$ cat config.mk
export PLATFORM = asap7
export DESIGN_NAME = locking_matrix_arbiter
export DESIGN_NICKNAME = d
export VERILOG_FILES = /design/src/rtl/locking_matrix_arbiter_pkg.sv /design/src/rtl/locking_matrix_arbiter_prio_matrix.sv /design/src/rtl/locking_matrix_arbiter.sv
export SDC_FILE = /design/constraint.sdc
export NUM_CORES = 1
export LEC_CHECK = 0
export BUFFER_PORTS_ARGS = -buffer_cell BUFx2_ASAP7_75t_R
export CAP_MARGIN = 25
export CORE_MARGIN = 1.2
export CORE_UTILIZATION = 56
export CORNER = BC
export DETAILED_ROUTE_END_ITERATION = 8
export GPL_TIMING_DRIVEN = 1
export PLACE_DENSITY = 0.86
export SLEW_MARGIN = 20
export SYNTH_ARGS = -nofsm -noshare
export SYNTH_HDL_FRONTEND = slang
export SYNTH_HIERARCHICAL = 1
export SYNTH_MINIMUM_KEEP_SIZE = 0
export SYNTH_SLANG_ARGS = --single-unit
$ cat constraint.sdc
# times in ps, capacitances in fF
create_clock -name CLK -period 300 [get_ports CLK]
set_clock_uncertainty 10 [all_clocks]
set_input_delay 15 -clock CLK [delete_from_list [all_inputs] [get_ports CLK]]
set_output_delay 15 -clock CLK [all_outputs]
set_load 0.5 [all_outputs]
$ cat src/rtl/locking_matrix_arbiter_pkg.sv
// Shared types and helpers for the locking matrix arbiter.
// Holds the arbiter state enum and the width helper used by the top and the matrix.
package locking_matrix_arbiter_pkg;

  typedef enum logic {
    IDLE   = 1'b0,
    LOCKED = 1'b1
  } arb_state_e;

  // Ceiling log2, never below 1 so it can size a vector directly.
  function automatic int clog2(input int value);
    int w;
    w = 0;
    for (int k = 0; k < 32; k++) begin
      if ((1 << w) < value) w++;
    end
    return (w < 1) ? 1 : w;
  endfunction

endpackage

$ cat src/rtl/locking_matrix_arbiter_prio_matrix.sv
// mx_prio_matrix: N x N priority matrix register, least-recently-granted update
// and combinational winner selection over the eligible vector.
module mx_prio_matrix
  import locking_matrix_arbiter_pkg::*;
#(
  parameter int N   = 5,
  parameter int IDW = clog2(N)
) (
  input  logic           clk_i,
  input  logic           rst_i,
  input  logic [N-1:0]   eligible_i,
  input  logic           upd_en_i,
  input  logic [IDW-1:0] upd_id_i,
  output logic [N-1:0]   winner_o,
  output logic [IDW-1:0] winner_id_o,
  output logic           any_o
);

  // prio_q[i][j] = 1 means channel i beats channel j.
  logic [N-1:0] prio_q [N];
  logic [N-1:0] prio_d [N];

  always_comb begin
    for (int i = 0; i < N; i++) prio_d[i] = prio_q[i];
    if (upd_en_i) begin
      for (int i = 0; i < N; i++) begin
        for (int j = 0; j < N; j++) begin
          if (IDW'(i) == upd_id_i)      prio_d[i][j] = 1'b0;
          else if (IDW'(j) == upd_id_i) prio_d[i][j] = 1'b1;
        end
      end
    end
  end

  always_ff @(posedge clk_i) begin
    if (rst_i) begin
      for (int i = 0; i < N; i++) begin
        for (int j = 0; j < N; j++) prio_q[i][j] <= (i < j);
      end
    end else begin
      prio_q <= prio_d;
    end
  end

  // The matrix is always a total order, so at most one eligible channel survives.
  always_comb begin
    winner_o    = '0;
    winner_id_o = '0;
    for (int i = 0; i < N; i++) begin
      winner_o[i] = eligible_i[i];
      for (int j = 0; j < N; j++) begin
        if (j != i && eligible_i[j] && !prio_q[i][j]) winner_o[i] = 1'b0;
      end
    end
    for (int i = 0; i < N; i++) begin
      if (winner_o[i]) winner_id_o = IDW'(i);
    end
  end

  assign any_o = |eligible_i;

endmodule

$ cat src/rtl/locking_matrix_arbiter.sv
// Matrix arbiter with optional packet locking (enable with macro ARB_PACKET_LOCK_EN).
// Holds the FSM, lock counter and registered grant outputs.
module locking_matrix_arbiter
  import locking_matrix_arbiter_pkg::*;
#(
  parameter int N_CH       = 5,
  parameter int LOCK_LIMIT = 0
) (
  input  logic                     CLK,
  input  logic                     RST,
  input  logic [N_CH-1:0]          requests,
  input  logic [N_CH-1:0]          enables,
  // Tail indication; "release" is a reserved word, hence the suffix.
  input  logic                     release_i,
  output logic [N_CH-1:0]          grants,
  output logic [clog2(N_CH)-1:0]   grant_id,
  output logic                     grant_valid,
  output logic                     locked,
  output arb_state_e               dbg_state_o
);

  localparam int ID_W = clog2(N_CH);

  arb_state_e        state_q, state_d;
  logic [N_CH-1:0]   grants_q, grants_d;
  logic [ID_W-1:0]   id_q, id_d;
  logic [N_CH-1:0]   eligible, winner;
  logic [ID_W-1:0]   winner_id;
  logic              any_elig, upd_en;

  assign eligible = requests & ~enables;

  mx_prio_matrix #(.N(N_CH), .IDW(ID_W)) u_matrix (
    .clk_i       (CLK),
    .rst_i       (RST),
    .eligible_i  (eligible),
    .upd_en_i    (upd_en),
    .upd_id_i    (winner_id),
    .winner_o    (winner),
    .winner_id_o (winner_id),
    .any_o       (any_elig)
  );

`ifdef ARB_PACKET_LOCK_EN
  localparam int CNT_W = clog2(LOCK_LIMIT + 1);

  logic [CNT_W-1:0] cnt_q, cnt_d;
  logic             lock_exit, arbitrate;

  always_comb begin
    state_d   = state_q;
    grants_d  = grants_q;
    id_d      = id_q;
    cnt_d     = cnt_q;
    upd_en    = 1'b0;
    lock_exit = (state_q == LOCKED) &&
                (release_i || !requests[id_q] ||
                 ((LOCK_LIMIT > 0) && (cnt_q == CNT_W'(LOCK_LIMIT - 1))));
    arbitrate = (state_q == IDLE) || lock_exit;
    if (state_q == LOCKED && cnt_q != '1) cnt_d = cnt_q + 1'b1;
    // Exit and re-grant share one edge so back-to-back packets see no bubble.
    if (arbitrate) begin
      if (any_elig) begin
        state_d  = LOCKED;
        grants_d = winner;
        id_d     = winner_id;
        cnt_d    = '0;
        upd_en   = 1'b1;
      end else begin
        state_d  = IDLE;
        grants_d = '0;
        id_d     = '0;
        cnt_d    = '0;
      end
    end
  end

  always_ff @(posedge CLK) begin
    if (RST) cnt_q <= '0;
    else     cnt_q <= cnt_d;
  end

  assign locked = (state_q == LOCKED);
`else
  logic unused_release;
  localparam int unused_lock_limit = LOCK_LIMIT;
  assign unused_release = release_i;

  always_comb begin
    state_d  = IDLE;
    grants_d = winner;
    id_d     = winner_id;
    upd_en   = any_elig;
  end

  assign locked = 1'b0;
`endif

  always_ff @(posedge CLK) begin
    if (RST) begin
      state_q  <= IDLE;
      grants_q <= '0;
      id_q     <= '0;
    end else begin
      state_q  <= state_d;
      grants_q <= grants_d;
      id_q     <= id_d;
    end
  end

  assign grants      = grants_q;
  assign grant_id    = id_q;
  assign grant_valid = |grants_q;
  assign dbg_state_o = state_q;

endmodule

# Yosys cells after proc, flatten, opt, wreduce, memory -nomap -nowiden
# Cells that the tools add are included.
# W data, S select, Z words.
word_totals:
  register_bits: 28
  input_bits: 13
  output_inout_bits: 11
  elab_cells: 138
op_classes:
  eq_ne: 4
  muxes: 45
  n_bitwise: 2
  n_reduce_logical: 64
ops:
  columns: ["cell", "n"]
  rows:
  - ["$mux W1", 42]
  - ["$logic_and A1 B1 Y1", 20]
  - ["$logic_not A1 Y1", 20]
  - ["$reduce_and A2 Y1", 10]
  - ["$reduce_bool A2 Y1", 10]
  - ["$reduce_or A5 Y1", 3]
  - ["$eq A2 B3 Y1 const A", 2]
  - ["$and A5 B5 Y5", 1]
  - ["$not A5 Y5", 1]
  - ["$mux W2", 2]
  - ["$eq A1 B3 Y1 const A", 1]
  - ["$eq A3 B3 Y1 const A", 1]
  - ["$logic_not A3 Y1", 1]
  - ["$mux W3", 1]

# Depth between registers and ports, before layout
# Gate-level depths: netlist (run 1).
depth:
  depth_word: 14
  mapped_depth: 10
  ltp_nobuf: 10

# Cells and area by module
# Netlist (run 1), hierarchy kept.
by_module_without_submodules:
  columns: ["module", "n_inst", "cells_each", "area_per_inst_um2", "seq_area_each_um2"]
  rows:
  - ["mx_prio_matrix", 1, 110, 14.216, 5.832]
  - ["locking_matrix_arbiter", 1, 40, 4.447, 2.333]

# Worst setup path after synthesis (run 1)
# OpenSTA, ideal clock, no wires.
synth_path:
  path_kind: "flip-flop to flip-flop"
  start: "reg u_matrix/prio_q[3] in the netlist's numbering"
  end: "reg u_matrix/prio_q[21] in the netlist's numbering"
  setup_time_ps: 15.2
  t_arrival_ps: 216.4
  required_time_ps: 274.8
  setup_slack_ps: 58.4
  stages_incl_launch_ff: 8
  path_buffers: 0
  synth_period_minus_slack_ps: 241.6
  cell_sequence: "DFFHQNx1 AO222x2 AOI211x1 NOR2x1 INVx2 AND3x1 AO21x1 AO21x1"
synth_via:
  elab_chain_cells: 7
  word_cells_on_any_way: 9
  cone_classes: "eq/ne (1); mux (3); reduce/logical (5)"
synth_lines:
  columns: ["element", "line_no", "text"]
  rows:
  - ["start: declaration", "locking_matrix_arbiter_prio_matrix.sv:20", "logic [N-1:0] prio_q [N];"]
  - ["start signal: assignment", "locking_matrix_arbiter_prio_matrix.sv:41", "prio_q <= prio_d;"]
  - ["$logic_not A1 Y1 (*)", "locking_matrix_arbiter_prio_matrix.sv:52", "if (j != i && eligible_i[j] && !prio_q[i][j]) winner_o[i] = 1'b0;"]
  - ["$logic_and A1 B1 Y1 (*)", "locking_matrix_arbiter_prio_matrix.sv:52", null]
  - ["$mux W1 (*)", "locking_matrix_arbiter_prio_matrix.sv:52", null]
  - ["$mux W3 (*)", "locking_matrix_arbiter_prio_matrix.sv:56", "if (winner_o[i]) winner_id_o = IDW'(i);"]
  - ["net id_d[2]", "locking_matrix_arbiter.sv:26", "logic [ID_W-1:0] id_q, id_d;"]
  - ["$eq A1 B3 Y1 or $logic_not A3 Y1 (tied branches)", null, null]
  - ["$reduce_bool A2 Y1 (no source line)", null, null]
  - ["$reduce_and A2 Y1 (no source line)", null, null]
# The timed path passes the listed nets; every way through them passes the cells marked *.
# A chain may end at the register's enable or synchronous reset.

# Worst setup path in the final report (run 1)
layout_path:
  start: "reg u_matrix/prio_q[13] in the netlist's numbering"
  end: "reg u_matrix/prio_q[18] in the netlist's numbering"
layout_via:
  elab_chain_cells: 10
  word_cells_on_any_way: 12
  cone_classes: "eq/ne (2); mux (6); reduce/logical (4)"
layout_lines:
  columns: ["element", "line_no", "text"]
  rows:
  - ["$logic_not A1 Y1 (*)", "locking_matrix_arbiter_prio_matrix.sv:52", null]
  - ["$logic_and A1 B1 Y1 (*)", "locking_matrix_arbiter_prio_matrix.sv:52", null]
  - ["$mux W1 (*) (2 in a row)", "locking_matrix_arbiter_prio_matrix.sv:52", null]
  - ["net grants_d[2]", "locking_matrix_arbiter.sv:25", "logic [N_CH-1:0] grants_q, grants_d;"]
  - ["$mux W2 (*) (2 in a row)", "locking_matrix_arbiter_prio_matrix.sv:56", null]
  - ["$mux W3 (*)", "locking_matrix_arbiter_prio_matrix.sv:56", null]
  - ["net id_d[0]", "locking_matrix_arbiter.sv:26", null]
  - ["$eq A1 B3 Y1 or $eq A2 B3 Y1 (tied branches)", "locking_matrix_arbiter_prio_matrix.sv:28, locking_matrix_arbiter_prio_matrix.sv:29", null]
  - ["$reduce_bool A2 Y1 (no source line)", null, null]
  - ["$reduce_and A2 Y1 (no source line)", null, null]
# Marked as above.

==> impl_metrics.py, run 1 <==
metrics = {
    "die": {
        "core_um2": 30.91,
        "die_x_um": 8.172,
        "die_h_um": 8.172,
        "die_area_um2": 66.78,
        "rows": 20,
        "num_io_pins": 24,
        "start_util_pct": 60.38,
    },
    "clock_tree": {
        "cts.repair.resized": 0,
        "cts.sinks": 28,
        "cts_buffer_depth": 2,
        "root_buffer": "BUFx2",
        "cts_tree": "built",
        "cts_made_buffers": 3,
        "clk_latency_ps": 39,
        "cts.clk_slew.worst_paths_ps": 36,
        "h-tree-depth": 1,
    },
    "setup_path": {
        "crit_type": "reg2reg",
        "critPathBufInv": 1,
        "cpMaxStageDelayCell": "DFFHQNx1",
        "worst-path-max-fanout": 7,
        "r2r_start": "u_matrix/prio_q[13]",
        "start_kind": "flop",
        "max_stage_delay_ps": 47,
        "crit_chain": "AO222x2, AOI211x1, OR3x1, AOI21x1, INVx2, OR3x1, OA21x2, OAI21x1",
        "crit_top_cell": "OR3x1",
        "cpLargestDelayFamily": "compound AO/OA/AOI/OAI gates",
        "cp.arrival_ps": 261,
        "cp.required_ps": 321,
        "end_kind": "flop",
        "critPathLaunch": "u_matrix/prio_q[13]",
    },
    "sta": {
        "finalCritPeriodShare_pct": 79.99,
        "whs_ps": 7.626,
        "hold_violations": 0,
        "maxSlewHeadroom_pct": 85.20,
        "drv_slew": 0,
        "worstMarginPinSlew_ps": 47.36,
        "fin_crit_ps": 240.0,
        "clock.fmax_mhz": 4167,
        "rsz0062_at_grt": "no",
        "fin_setup_tns_ps": 0,
        "setup_viol": 0,
    },
    "synthesis": {
        "synth.avg_cell_area_um2": 0.1244,
        "synthCells": 150,
        "synth-xor-area-share_pct": 0,
        "synth_simple_gate_area_share_pct": 15.31,
        "yosys_warnings": 33,
        "synth_comb_area_leader": "compound AO/OA/AOI/OAI gates",
        "yosysSeqAreaShare_pct": 43.75,
        "syn_area_um2": 18.66,
        "synth_fa_ha_area_share_pct": 0,
        "synthDistinctLibCells": 19,
        "synth-compound-area-share_pct": 30.94,
        "synth_seq_cells": 28,
    },
    "route": {
        "avgViaCountPerCell": 6.171,
        "first_pass_iters": 2,
        "wl_per_cell_um": 1.588,
        "wirelength_um": 343,
        "vias": 1333,
        "drtAntennaViolNets": 0,
        "remaining_drc_errors": 0,
        "drt_iter0_drc": 46,
    },
    "place": {
        "place_congestion": 0.4527,
        "io_buffers": 20,
        "post-dp-hpwl_um": 268.2,
    },
    "global_routing": {
        "grt_max_degree": 17,
        "grt_use_total_pct": 6.714,
        "use_m4_pct": 1.964,
        "grt_pass1_wl_um": 570,
        "m3_usage_pct": 14.27,
        "use_m2_pct": 13.82,
        "gr-total-overflow": 0,
        "grt_pass1_vias": 1270,
        "gr-max-usage-layer": "M3",
    },
    "run_status": {
        "outcome": "finished clean",
    },
    "pwr": {
        "total_power_mw": 0.3136,
        "ir_worst_vdd_mv": 7.112,
        "pwr_density_cell_mw_per_mm2": 14430,
        "leakagePower_nw": 12.13,
    },
    "min_path": {
        "hold_class": "in2reg",
        "hp-start": "requests[0]",
    },
    "finish": {
        "antennaDiodeCount": 0,
        "final_util_pct": 70.28,
        "final_common_cell": "INVx1",
        "syn_to_final_growth_pct": 16.41,
        "nets": 190,
        "drive_above_1_share_pct": 32.39,
        "final_cell_mix": "INVx1, DFFHQNx1, BUFx2",
    },
    "job": {
        "cap_violations": 0,
    },
}
-- where the power goes --
group / leakage, nW / internal [mW] / switching (mW)
clock: 0.179 / 0.0158 / 0.0433
sequential: 4.27 / 0.163 / 0.0114
combinational: 7.69 / 0.0380 / 0.0420
-- routing by layer --
layer,up-vias,wire length (µm)
M7,-,0
M6,0,0
M5,0,13
M4,13,29
M3,77,176
M2,698,123
M1,545,-
-- cell type report --
type                    count  area, µm²
fillers                   153      9.185
repair buffers             25      1.852
inverters                  34      1.531
tie cells                   2    0.08748
clock buffers               3     0.2187
clock inverters             1    0.07290
flip-flops and latches     28      8.165
multi-input cells          83      8.631
well taps                  40      1.166
-- sequential cells by signal, summed over array words and instances (netlist names) --
name	flops
u_matrix/prio_q	20
grant_id	3
grants	5
-- cell families after synthesis --
group	count (synthesis)
simple gates	32
compound gates	51
buf+inv	38
other cells	1
flops	28
-- stage by stage --
step	worst slack (ps)	std cells	instance area, µm²
2_1_floorplan	58.39	151	18.71
3_3_place_gp	52.66	209	21.21
3_5_place_dp	51.28	209	21.21
4_1_cts	61.96	216	21.72
5_1_grt	51.99	216	21.72
6_report	60.03	216	21.72
-- cell usage after synthesis --
| cell | n | area (µm²) |
|---|---|---|
| BUFx2 | 4 | 0.2916 |
| AND2x2 | 14 | 1.225 |
| AO222x2 | 5 | 0.8748 |
| INVx1 | 31 | 1.356 |
| INVx2 | 3 | 0.1750 |
| OA21x2 | 4 | 0.4082 |
| TIELOx1 | 1 | 0.04374 |
| NAND2x1 | 2 | 0.1750 |
| DFFHQNx1 | 28 | 8.165 |
| AOI211x1 | 4 | 0.6998 |
| OR5x1 | 1 | 0.1166 |
| OR2x2 | 2 | 0.1750 |
| AO21x1 | 22 | 1.925 |
| OAI21x1 | 6 | 0.6998 |
| AND3x1 | 4 | 0.3499 |
| NOR2x1 | 3 | 0.2624 |
| OR3x1 | 5 | 0.4374 |
| AOI21x1 | 10 | 1.166 |
| AND5x1 | 1 | 0.1166 |
-- path summary, 6_finish.rpt --
| path | to | slack, ps | cells after the start |
|---|---|---|---|
| setup / recovery | u_matrix/prio_q[18] | 60 | 8 |
| hold / removal | grants[0] | 8 | 5 |
| setup reg to reg | u_matrix/prio_q[18] | 60 | 8 |
| hold reg to reg | u_matrix/prio_q[13] | 27 | 1 |
-- timing repair --
| item | CTS | global route |
|---|---|---|
| endpoints found under the hold margin | 11 | 0 |
| hold buffers | 3 | 0 |
| setup buffers | 0 | 0 |
-- worst min-delay path: cells and delay by family --
kind,cells,cell delay [ps]
simple gates,2,32
buf+inv,2,18
compound gates,1,6
Note: power is estimated with default switching activity, not from simulation.
==> run 2: changes to the inputs <==
--- a/config.mk
+++ b/config.mk
@@ -8,11 +8,11 @@
 export BUFFER_PORTS_ARGS = -buffer_cell BUFx2_ASAP7_75t_R
 export CAP_MARGIN = 25
 export CORE_MARGIN = 1.2
-export CORE_UTILIZATION = 56
+export CORE_UTILIZATION = 50
 export CORNER = BC
 export DETAILED_ROUTE_END_ITERATION = 8
 export GPL_TIMING_DRIVEN = 1
-export PLACE_DENSITY = 0.86
+export PLACE_DENSITY = 0.82
 export SLEW_MARGIN = 20
 export SYNTH_ARGS = -nofsm -noshare
 export SYNTH_HDL_FRONTEND = slang
==> constraint.sdc (replaced) <==
# times in ps, capacitances in fF
create_clock -name CLK -period 195 [get_ports CLK]
set_clock_uncertainty 10 [all_clocks]
set_input_delay 9.75 -clock CLK [delete_from_list [all_inputs] [get_ports CLK]]
set_output_delay 9.75 -clock CLK [all_outputs]
set_load 0.5 [all_outputs]
==> run 2 against run 1 <==
- the run now ends with negative setup slack unresolved
- count of clock-buffer cells in the layout rose by 1
- highest routed layer unchanged
- clock power rose by 64%
- sequential power rose by 53%
- global-route usage rose by 0.12 points
- maximum frequency rose by 8.7%
- core utilization fell by 1.0 points
- die area rose by 8.4%
==> impl_metrics.py, run 2 (synthesized netlist as in run 1, its figures left out) <==
metrics = {
    "pwr": {
        "ir_worst_vdd_mv": 6.976,
        "leakagePower_nw": 15.34,
        "clkPwrFrac_pct": 18.1,
        "p_comb_share_pct": 32.1,
        "p_switching_mw": 0.1559,
        "sw_frac_of_total_pct": 29.14,
        "pwr_density_cell_mw_per_mm2": 21500,
        "power.internal_mw": 0.3792,
        "p_seq_share_pct": 49.8,
    },
    "finish": {
        "antennaDiodeCount": 0,
        "drive_above_1_share_pct": 44.44,
        "syn_to_final_growth_pct": 33.36,
        "multi_input_comb_area_um2": 8.792,
        "fillers": 197,
        "fin_cells": 251,
        "largest_reg_flops": 20,
        "top_register": "u_matrix/prio_q",
        "final_cell_mix": "BUFx3, INVx1, DFFHQNx1",
        "final_util_pct": 69.28,
        "layout.area.seq_um2": 8.165,
        "final_common_cell": "BUFx3",
        "nets": 221,
    },
    "setup_path": {
        "cpLargestDelayFamily": "compound AO/OA/AOI/OAI gates",
        "critPathBufInv": 1,
        "max_stage_delay_ps": 43,
        "crit_type": "reg2reg",
        "end_kind": "flop",
        "crit_top_cell": "AOI21x1",
        "crit_chain": "AO222x2, AOI211x1, OR3x1, AOI21x1, BUFx3, OR3x2, AO21x1, AOI21x1",
        "cp.arrival_ps": 238,
        "start_kind": "flop",
        "cp.depth": 8,
        "reg2reg_depth": 8,
        "cp.required_ps": 212,
        "cpMaxStageDelayCell": "DFFHQNx1",
        "worst-path-max-fanout": 6,
    },
    "place": {
        "dpl_worst_slack_ps": -28.64,
        "io_buffers": 20,
        "place_congestion": 0.4970,
        "dp.cells": 240,
        "post-dp-hpwl_um": 300.4,
    },
    "route": {
        "wirelength_um": 376,
        "vias": 1464,
        "wl_per_cell_um": 1.498,
        "first_pass_iters": 4,
        "drt_iter0_drc": 33,
        "wl_m2_um": 133,
        "remaining_drc_errors": 0,
        "dr_wl_m3_um": 200,
        "avgViaCountPerCell": 5.833,
        "drtAntennaViolNets": 0,
        "wl_m4_um": 24,
    },
    "clock_tree": {
        "h-tree-depth": 1,
        "cts_buffer_depth": 2,
        "cts.clk_slew.worst_paths_ps": 33,
        "root_buffer": "BUFx2",
        "cts.sinks": 28,
        "clk_latency_ps": 38,
        "cts_tree": "built",
        "cts_made_buffers": 3,
    },
    "sta": {
        "clock.fmax_mhz": 4531,
        "maxSlewHeadroom_pct": 84.93,
        "fin_setup_tns_ps": -327.1,
        "drv_slew": 0,
        "setup_slack_ps": -25.71,
        "worstMarginPinSlew_ps": 48.21,
        "setup_viol": 20,
        "finalCritPeriodShare_pct": 113.2,
        "fin_crit_ps": 220.7,
        "hold_violations": 0,
        "rsz0062_at_grt": "yes",
    },
    "die": {
        "die_x_um": 8.509,
        "start_util_pct": 51.95,
        "core_um2": 35.93,
        "die_h_um": 8.509,
        "num_io_pins": 24,
        "die_area_um2": 72.40,
        "rows": 22,
    },
    "run_status": {
        "failed_checks": "negative setup slack",
        "outcome": "finished with violations",
    },
    "min_path": {
        "hold_class": "in2reg",
        "hold_depth": 4,
    },
    "global_routing": {
        "grt_pass1_vias": 1429,
        "gr-total-overflow": 0,
        "m3_usage_pct": 15.62,
        "grt_use_total_pct": 6.834,
        "grt_pass1_wl_um": 613,
        "use_m4_pct": 1.420,
        "use_m2_pct": 12.96,
        "grt_max_degree": 16,
        "gr-max-usage-layer": "M3",
    },
    "job": {
        "cap_violations": 0,
    },
}
-- run 2: changes by cell type in the layout (fill, tap and decap cells not counted), moves of 2 or more --
cell    previous run  this run
BUFx3              2        32
OR3x2              0         2
OR3x1              5         3
BUFx6f             0         2
AND3x1             4         2
-- run 2: routing by layer --
metal | vias to the layer above | part of all wire [%]
M6 | 0 | 0
M2 | 753 | 35
M7 | - | 0
M3 | 85 | 53
M1 | 607 | -
M5 | 0 | 4.8
M4 | 19 | 6.4
-- run 2: worst reg2reg max path: cells and delay by family, from the launching register on --
kind / cells / stage delay (ps)
buffers and inverters: 1 / 20
AND/OR/NAND/NOR: 2 / 47
AO/OA/AOI/OAI: 5 / 90
flip-flops: 1 / 43
-- run 2: area by class of cell --
| class | count | area share, % |
|---|---|---|
| multi-input cells | 83 | 35.33 |
| repair buffers | 56 | 18.86 |
| tie cells | 2 | 0.3515 |
| well taps | 44 | 5.155 |
| flip-flops and latches | 28 | 32.81 |
| inverters | 34 | 6.151 |
| clock buffers | 4 | 1.347 |
-- run 2: repair_timing --
action                     4_1_cts  5_1_grt
resized for setup                5        0
hold endpoints to repair        12        0
pin swaps                       25        4
hold buffers                     2        0
setup endpoints to repair       20       20
setup buffers                    4        1
-- run 2: power by group through the flow --
stage / Clock (mW) / Combinational (mW) / Sequential (mW)
final: 0.0969 / 0.172 / 0.266
after global routing: 0.104 / 0.179 / 0.268
after CTS: 0.0989 / 0.170 / 0.266
after detailed placement: 0 / 0.160 / 0.275
after global placement: 0 / 0.157 / 0.275
after floorplan: 0 / 0.102 / 0.274
-- run 2: worst paths after layout --
path,startpoint,end,slack (ps)
worst max-delay path,u_matrix/prio_q[13],u_matrix/prio_q[2],-26
worst max register to register,u_matrix/prio_q[13],u_matrix/prio_q[2],-26
worst min-delay path,RST,grants[2],1
worst min register to register,u_matrix/prio_q[18],u_matrix/prio_q[18],28
-- run 2: metrics by stage --
step	hold WS (ps)	area [µm²]	total power [mW]
4_1_cts	1.327	24.80	0.5350
2_1_floorplan	4.594	18.72	0.3760
3_5_place_dp	23.17	23.77	0.4343
5_1_grt	2.222	24.89	0.5511
3_3_place_gp	22.51	23.77	0.4320
6_report	0.9914	24.89	0.5351
==> run 3: changes to the inputs <==
--- a/config.mk
+++ b/config.mk
@@ -8,11 +8,11 @@
 export BUFFER_PORTS_ARGS = -buffer_cell BUFx2_ASAP7_75t_R
 export CAP_MARGIN = 25
 export CORE_MARGIN = 1.2
-export CORE_UTILIZATION = 50
+export CORE_UTILIZATION = 56
 export CORNER = BC
 export DETAILED_ROUTE_END_ITERATION = 8
 export GPL_TIMING_DRIVEN = 1
-export PLACE_DENSITY = 0.82
+export PLACE_DENSITY = 0.86
 export SLEW_MARGIN = 20
 export SYNTH_ARGS = -nofsm -noshare
 export SYNTH_HDL_FRONTEND = slang
==> constraint.sdc (replaced) <==
# times in ps, capacitances in fF
create_clock -name CLK -period 218 [get_ports CLK]
set_clock_uncertainty 10 [all_clocks]
set_input_delay 10.9 -clock CLK [delete_from_list [all_inputs] [get_ports CLK]]
set_output_delay 10.9 -clock CLK [all_outputs]
set_load 0.5 [all_outputs]
==> run 3 against run 2 <==
- the flow still finishes with violations (negative setup slack)
- cell area shrank 4.8%
- clock power shrank 15%
- sequential power shrank 10%
- critical path depth grew 1
- largest power group unchanged
- highest routed layer unchanged
- count of clock-buffer cells in the layout shrank 1
- power shrank 14%
- core utilization grew 7.4 points
- largest cell class unchanged
- cell count shrank 5.2%
- via count shrank 2.0%
==> impl_metrics.py, run 3 (synthesized netlist as in run 1, its figures left out) <==
metrics = {
    "finish": {
        "fin_cells": 238,
        "largest_reg_flops": 20,
        "final_common_cell": "INVx1",
        "top_register": "u_matrix/prio_q",
        "antennaDiodeCount": 0,
        "nets": 212,
        "final_cell_mix": "INVx1, DFFHQNx1, BUFx2",
        "stdcell_area_um2": 23.69,
        "drive_above_1_share_pct": 41.41,
        "syn_to_final_growth_pct": 26.96,
    },
    "die": {
        "num_io_pins": 24,
        "core_um2": 30.91,
        "die_area_um2": 66.78,
        "die_x_um": 8.172,
        "rows": 20,
        "start_util_pct": 60.38,
        "die_h_um": 8.172,
    },
    "setup_path": {
        "start_kind": "flop",
        "crit_type": "reg2reg",
        "reg2reg_depth": 9,
        "end_kind": "flop",
        "r2r_slack_ps": -1,
        "critPathLaunch": "u_matrix/prio_q[14]",
        "cp.required_ps": 238,
        "cp.arrival_ps": 239,
        "r2r-end": "u_matrix/prio_q[3]",
        "worst-path-max-fanout": 8,
        "r2r_start": "u_matrix/prio_q[14]",
    },
    "global_routing": {
        "gr-max-usage-layer": "M3",
        "use_m4_pct": 2.026,
        "use_m2_pct": 14.13,
        "grt_use_total_pct": 7.236,
        "m3_usage_pct": 16.06,
        "grt_max_degree": 17,
        "gr-total-overflow": 0,
        "grt_pass1_wl_um": 625,
        "grt_pass1_vias": 1426,
    },
    "min_path": {
        "hold_depth": 5,
        "hp-start": "requests[0]",
        "min_to": "grants[0]",
        "hold_class": "in2reg",
    },
    "place": {
        "place_congestion": 0.4920,
        "dp.cells": 227,
        "post-dp-hpwl_um": 294.2,
        "io_buffers": 20,
        "post_dp_cell_area_um2": 22.79,
    },
    "sta": {
        "maxSlewHeadroom_pct": 86.83,
        "setup_viol": 5,
        "finalCritPeriodShare_pct": 100.6,
        "setup_slack_ps": -1.334,
        "worstMarginPinSlew_ps": 42.15,
        "drv_slew": 0,
        "clock.fmax_mhz": 4559,
        "rsz0062_at_grt": "yes",
        "fin_crit_ps": 219.3,
        "fin_setup_tns_ps": -4.363,
        "whs_ps": 2.994,
        "hold_violations": 0,
    },
    "clock_tree": {
        "cts.sinks": 28,
        "cts_buffer_depth": 2,
        "clk_latency_ps": 39,
        "h-tree-depth": 1,
        "cts.clk_slew.worst_paths_ps": 36,
        "cts_made_buffers": 3,
        "root_buffer": "BUFx2",
        "cts_tree": "built",
    },
    "run_status": {
        "failed_checks": "negative setup slack",
        "outcome": "finished with violations",
    },
    "route": {
        "drtAntennaViolNets": 0,
        "remaining_drc_errors": 0,
        "wirelength_um": 384,
        "first_pass_iters": 3,
        "wl_per_cell_um": 1.613,
        "vias": 1435,
        "avgViaCountPerCell": 6.029,
        "drt_iter0_drc": 45,
    },
    "pwr": {
        "leakagePower_nw": 14.15,
        "pwr_density_cell_mw_per_mm2": 19420,
        "ir_worst_vdd_mv": 10.86,
    },
    "job": {
        "cap_violations": 0,
    },
}
## run 3: changes by cell type in the layout (fill, tap and decap cells not counted), sizes merged
cell / delta
INV: +1
BUF: -10
## run 3: worst max path at each step
stage | slack [ps] | endpoint | cells past startpoint
floorplan | -19 | u_matrix/prio_q[21] | 7
finish | -1 | u_matrix/prio_q[3] | 9
global route | -9 | u_matrix/prio_q[18] | 8
detailed placement | -9 | u_matrix/prio_q[6] | 11
global placement | -7 | u_matrix/prio_q[6] | 11
CTS | 0.5 | u_matrix/prio_q[18] | 8
## run 3: stage by stage
| stage | setup slack, ps | power (mW) | util [%] |
|---|---|---|---|
| final | -1.334 | 0.4601 | 76.65 |
| after detailed placement | -8.936 | 0.3765 | 73.73 |
| after global routing | -8.876 | 0.4738 | 76.65 |
| after global placement | -6.713 | 0.3735 | 73.73 |
| after floorplan | -19.19 | 0.3359 | - |
| after CTS | 0.4715 | 0.4561 | 75.99 |
## run 3: area by class of cell
type,instances,area (µm²)
multi-input cells,83,8.675
flip-flops and latches,28,8.165
fillers,166,7.217
repair buffers,47,3.776
inverters,34,1.531
well taps,40,1.166
clock buffers,3,0.2187
tie cells,2,0.08748
clock inverters,1,0.07290
## run 3: report_power, final
group | internal [mW] | total (mW) | switching [mW]
Clock | 0.0218 | 0.0827 | 0.0609
Sequential | 0.224 | 0.239 | 0.0147
Combinational | 0.0731 | 0.138 | 0.0653
## run 3: repair_timing
action | 4_1_cts | 5_1_grt
hold buffers | 3 | 0
endpoints found under the hold margin | 12 | 0
pin swaps | 4 | 8
setup endpoints to repair | 4 | 17
resized for setup | 1 | 2
setup buffers | 2 | 2
## run 3: metal layers
metal  vias up  wire, µm
M1         589         -
M2         753       129
M3          78       207
M4          15        30
M5           0        16
M6           0         0
M7           -         0
## run 3: worst max-delay path, cell delays in order, from the launching register on
cell      delay (ps)
DFFHQNx1          44
AO222x2           32
AOI211x1          14
BUFx3             17
NOR2x1             8
NOR2x1            22
INVx2             12
BUFx3             21
AO21x1            20
AOI21x1            8
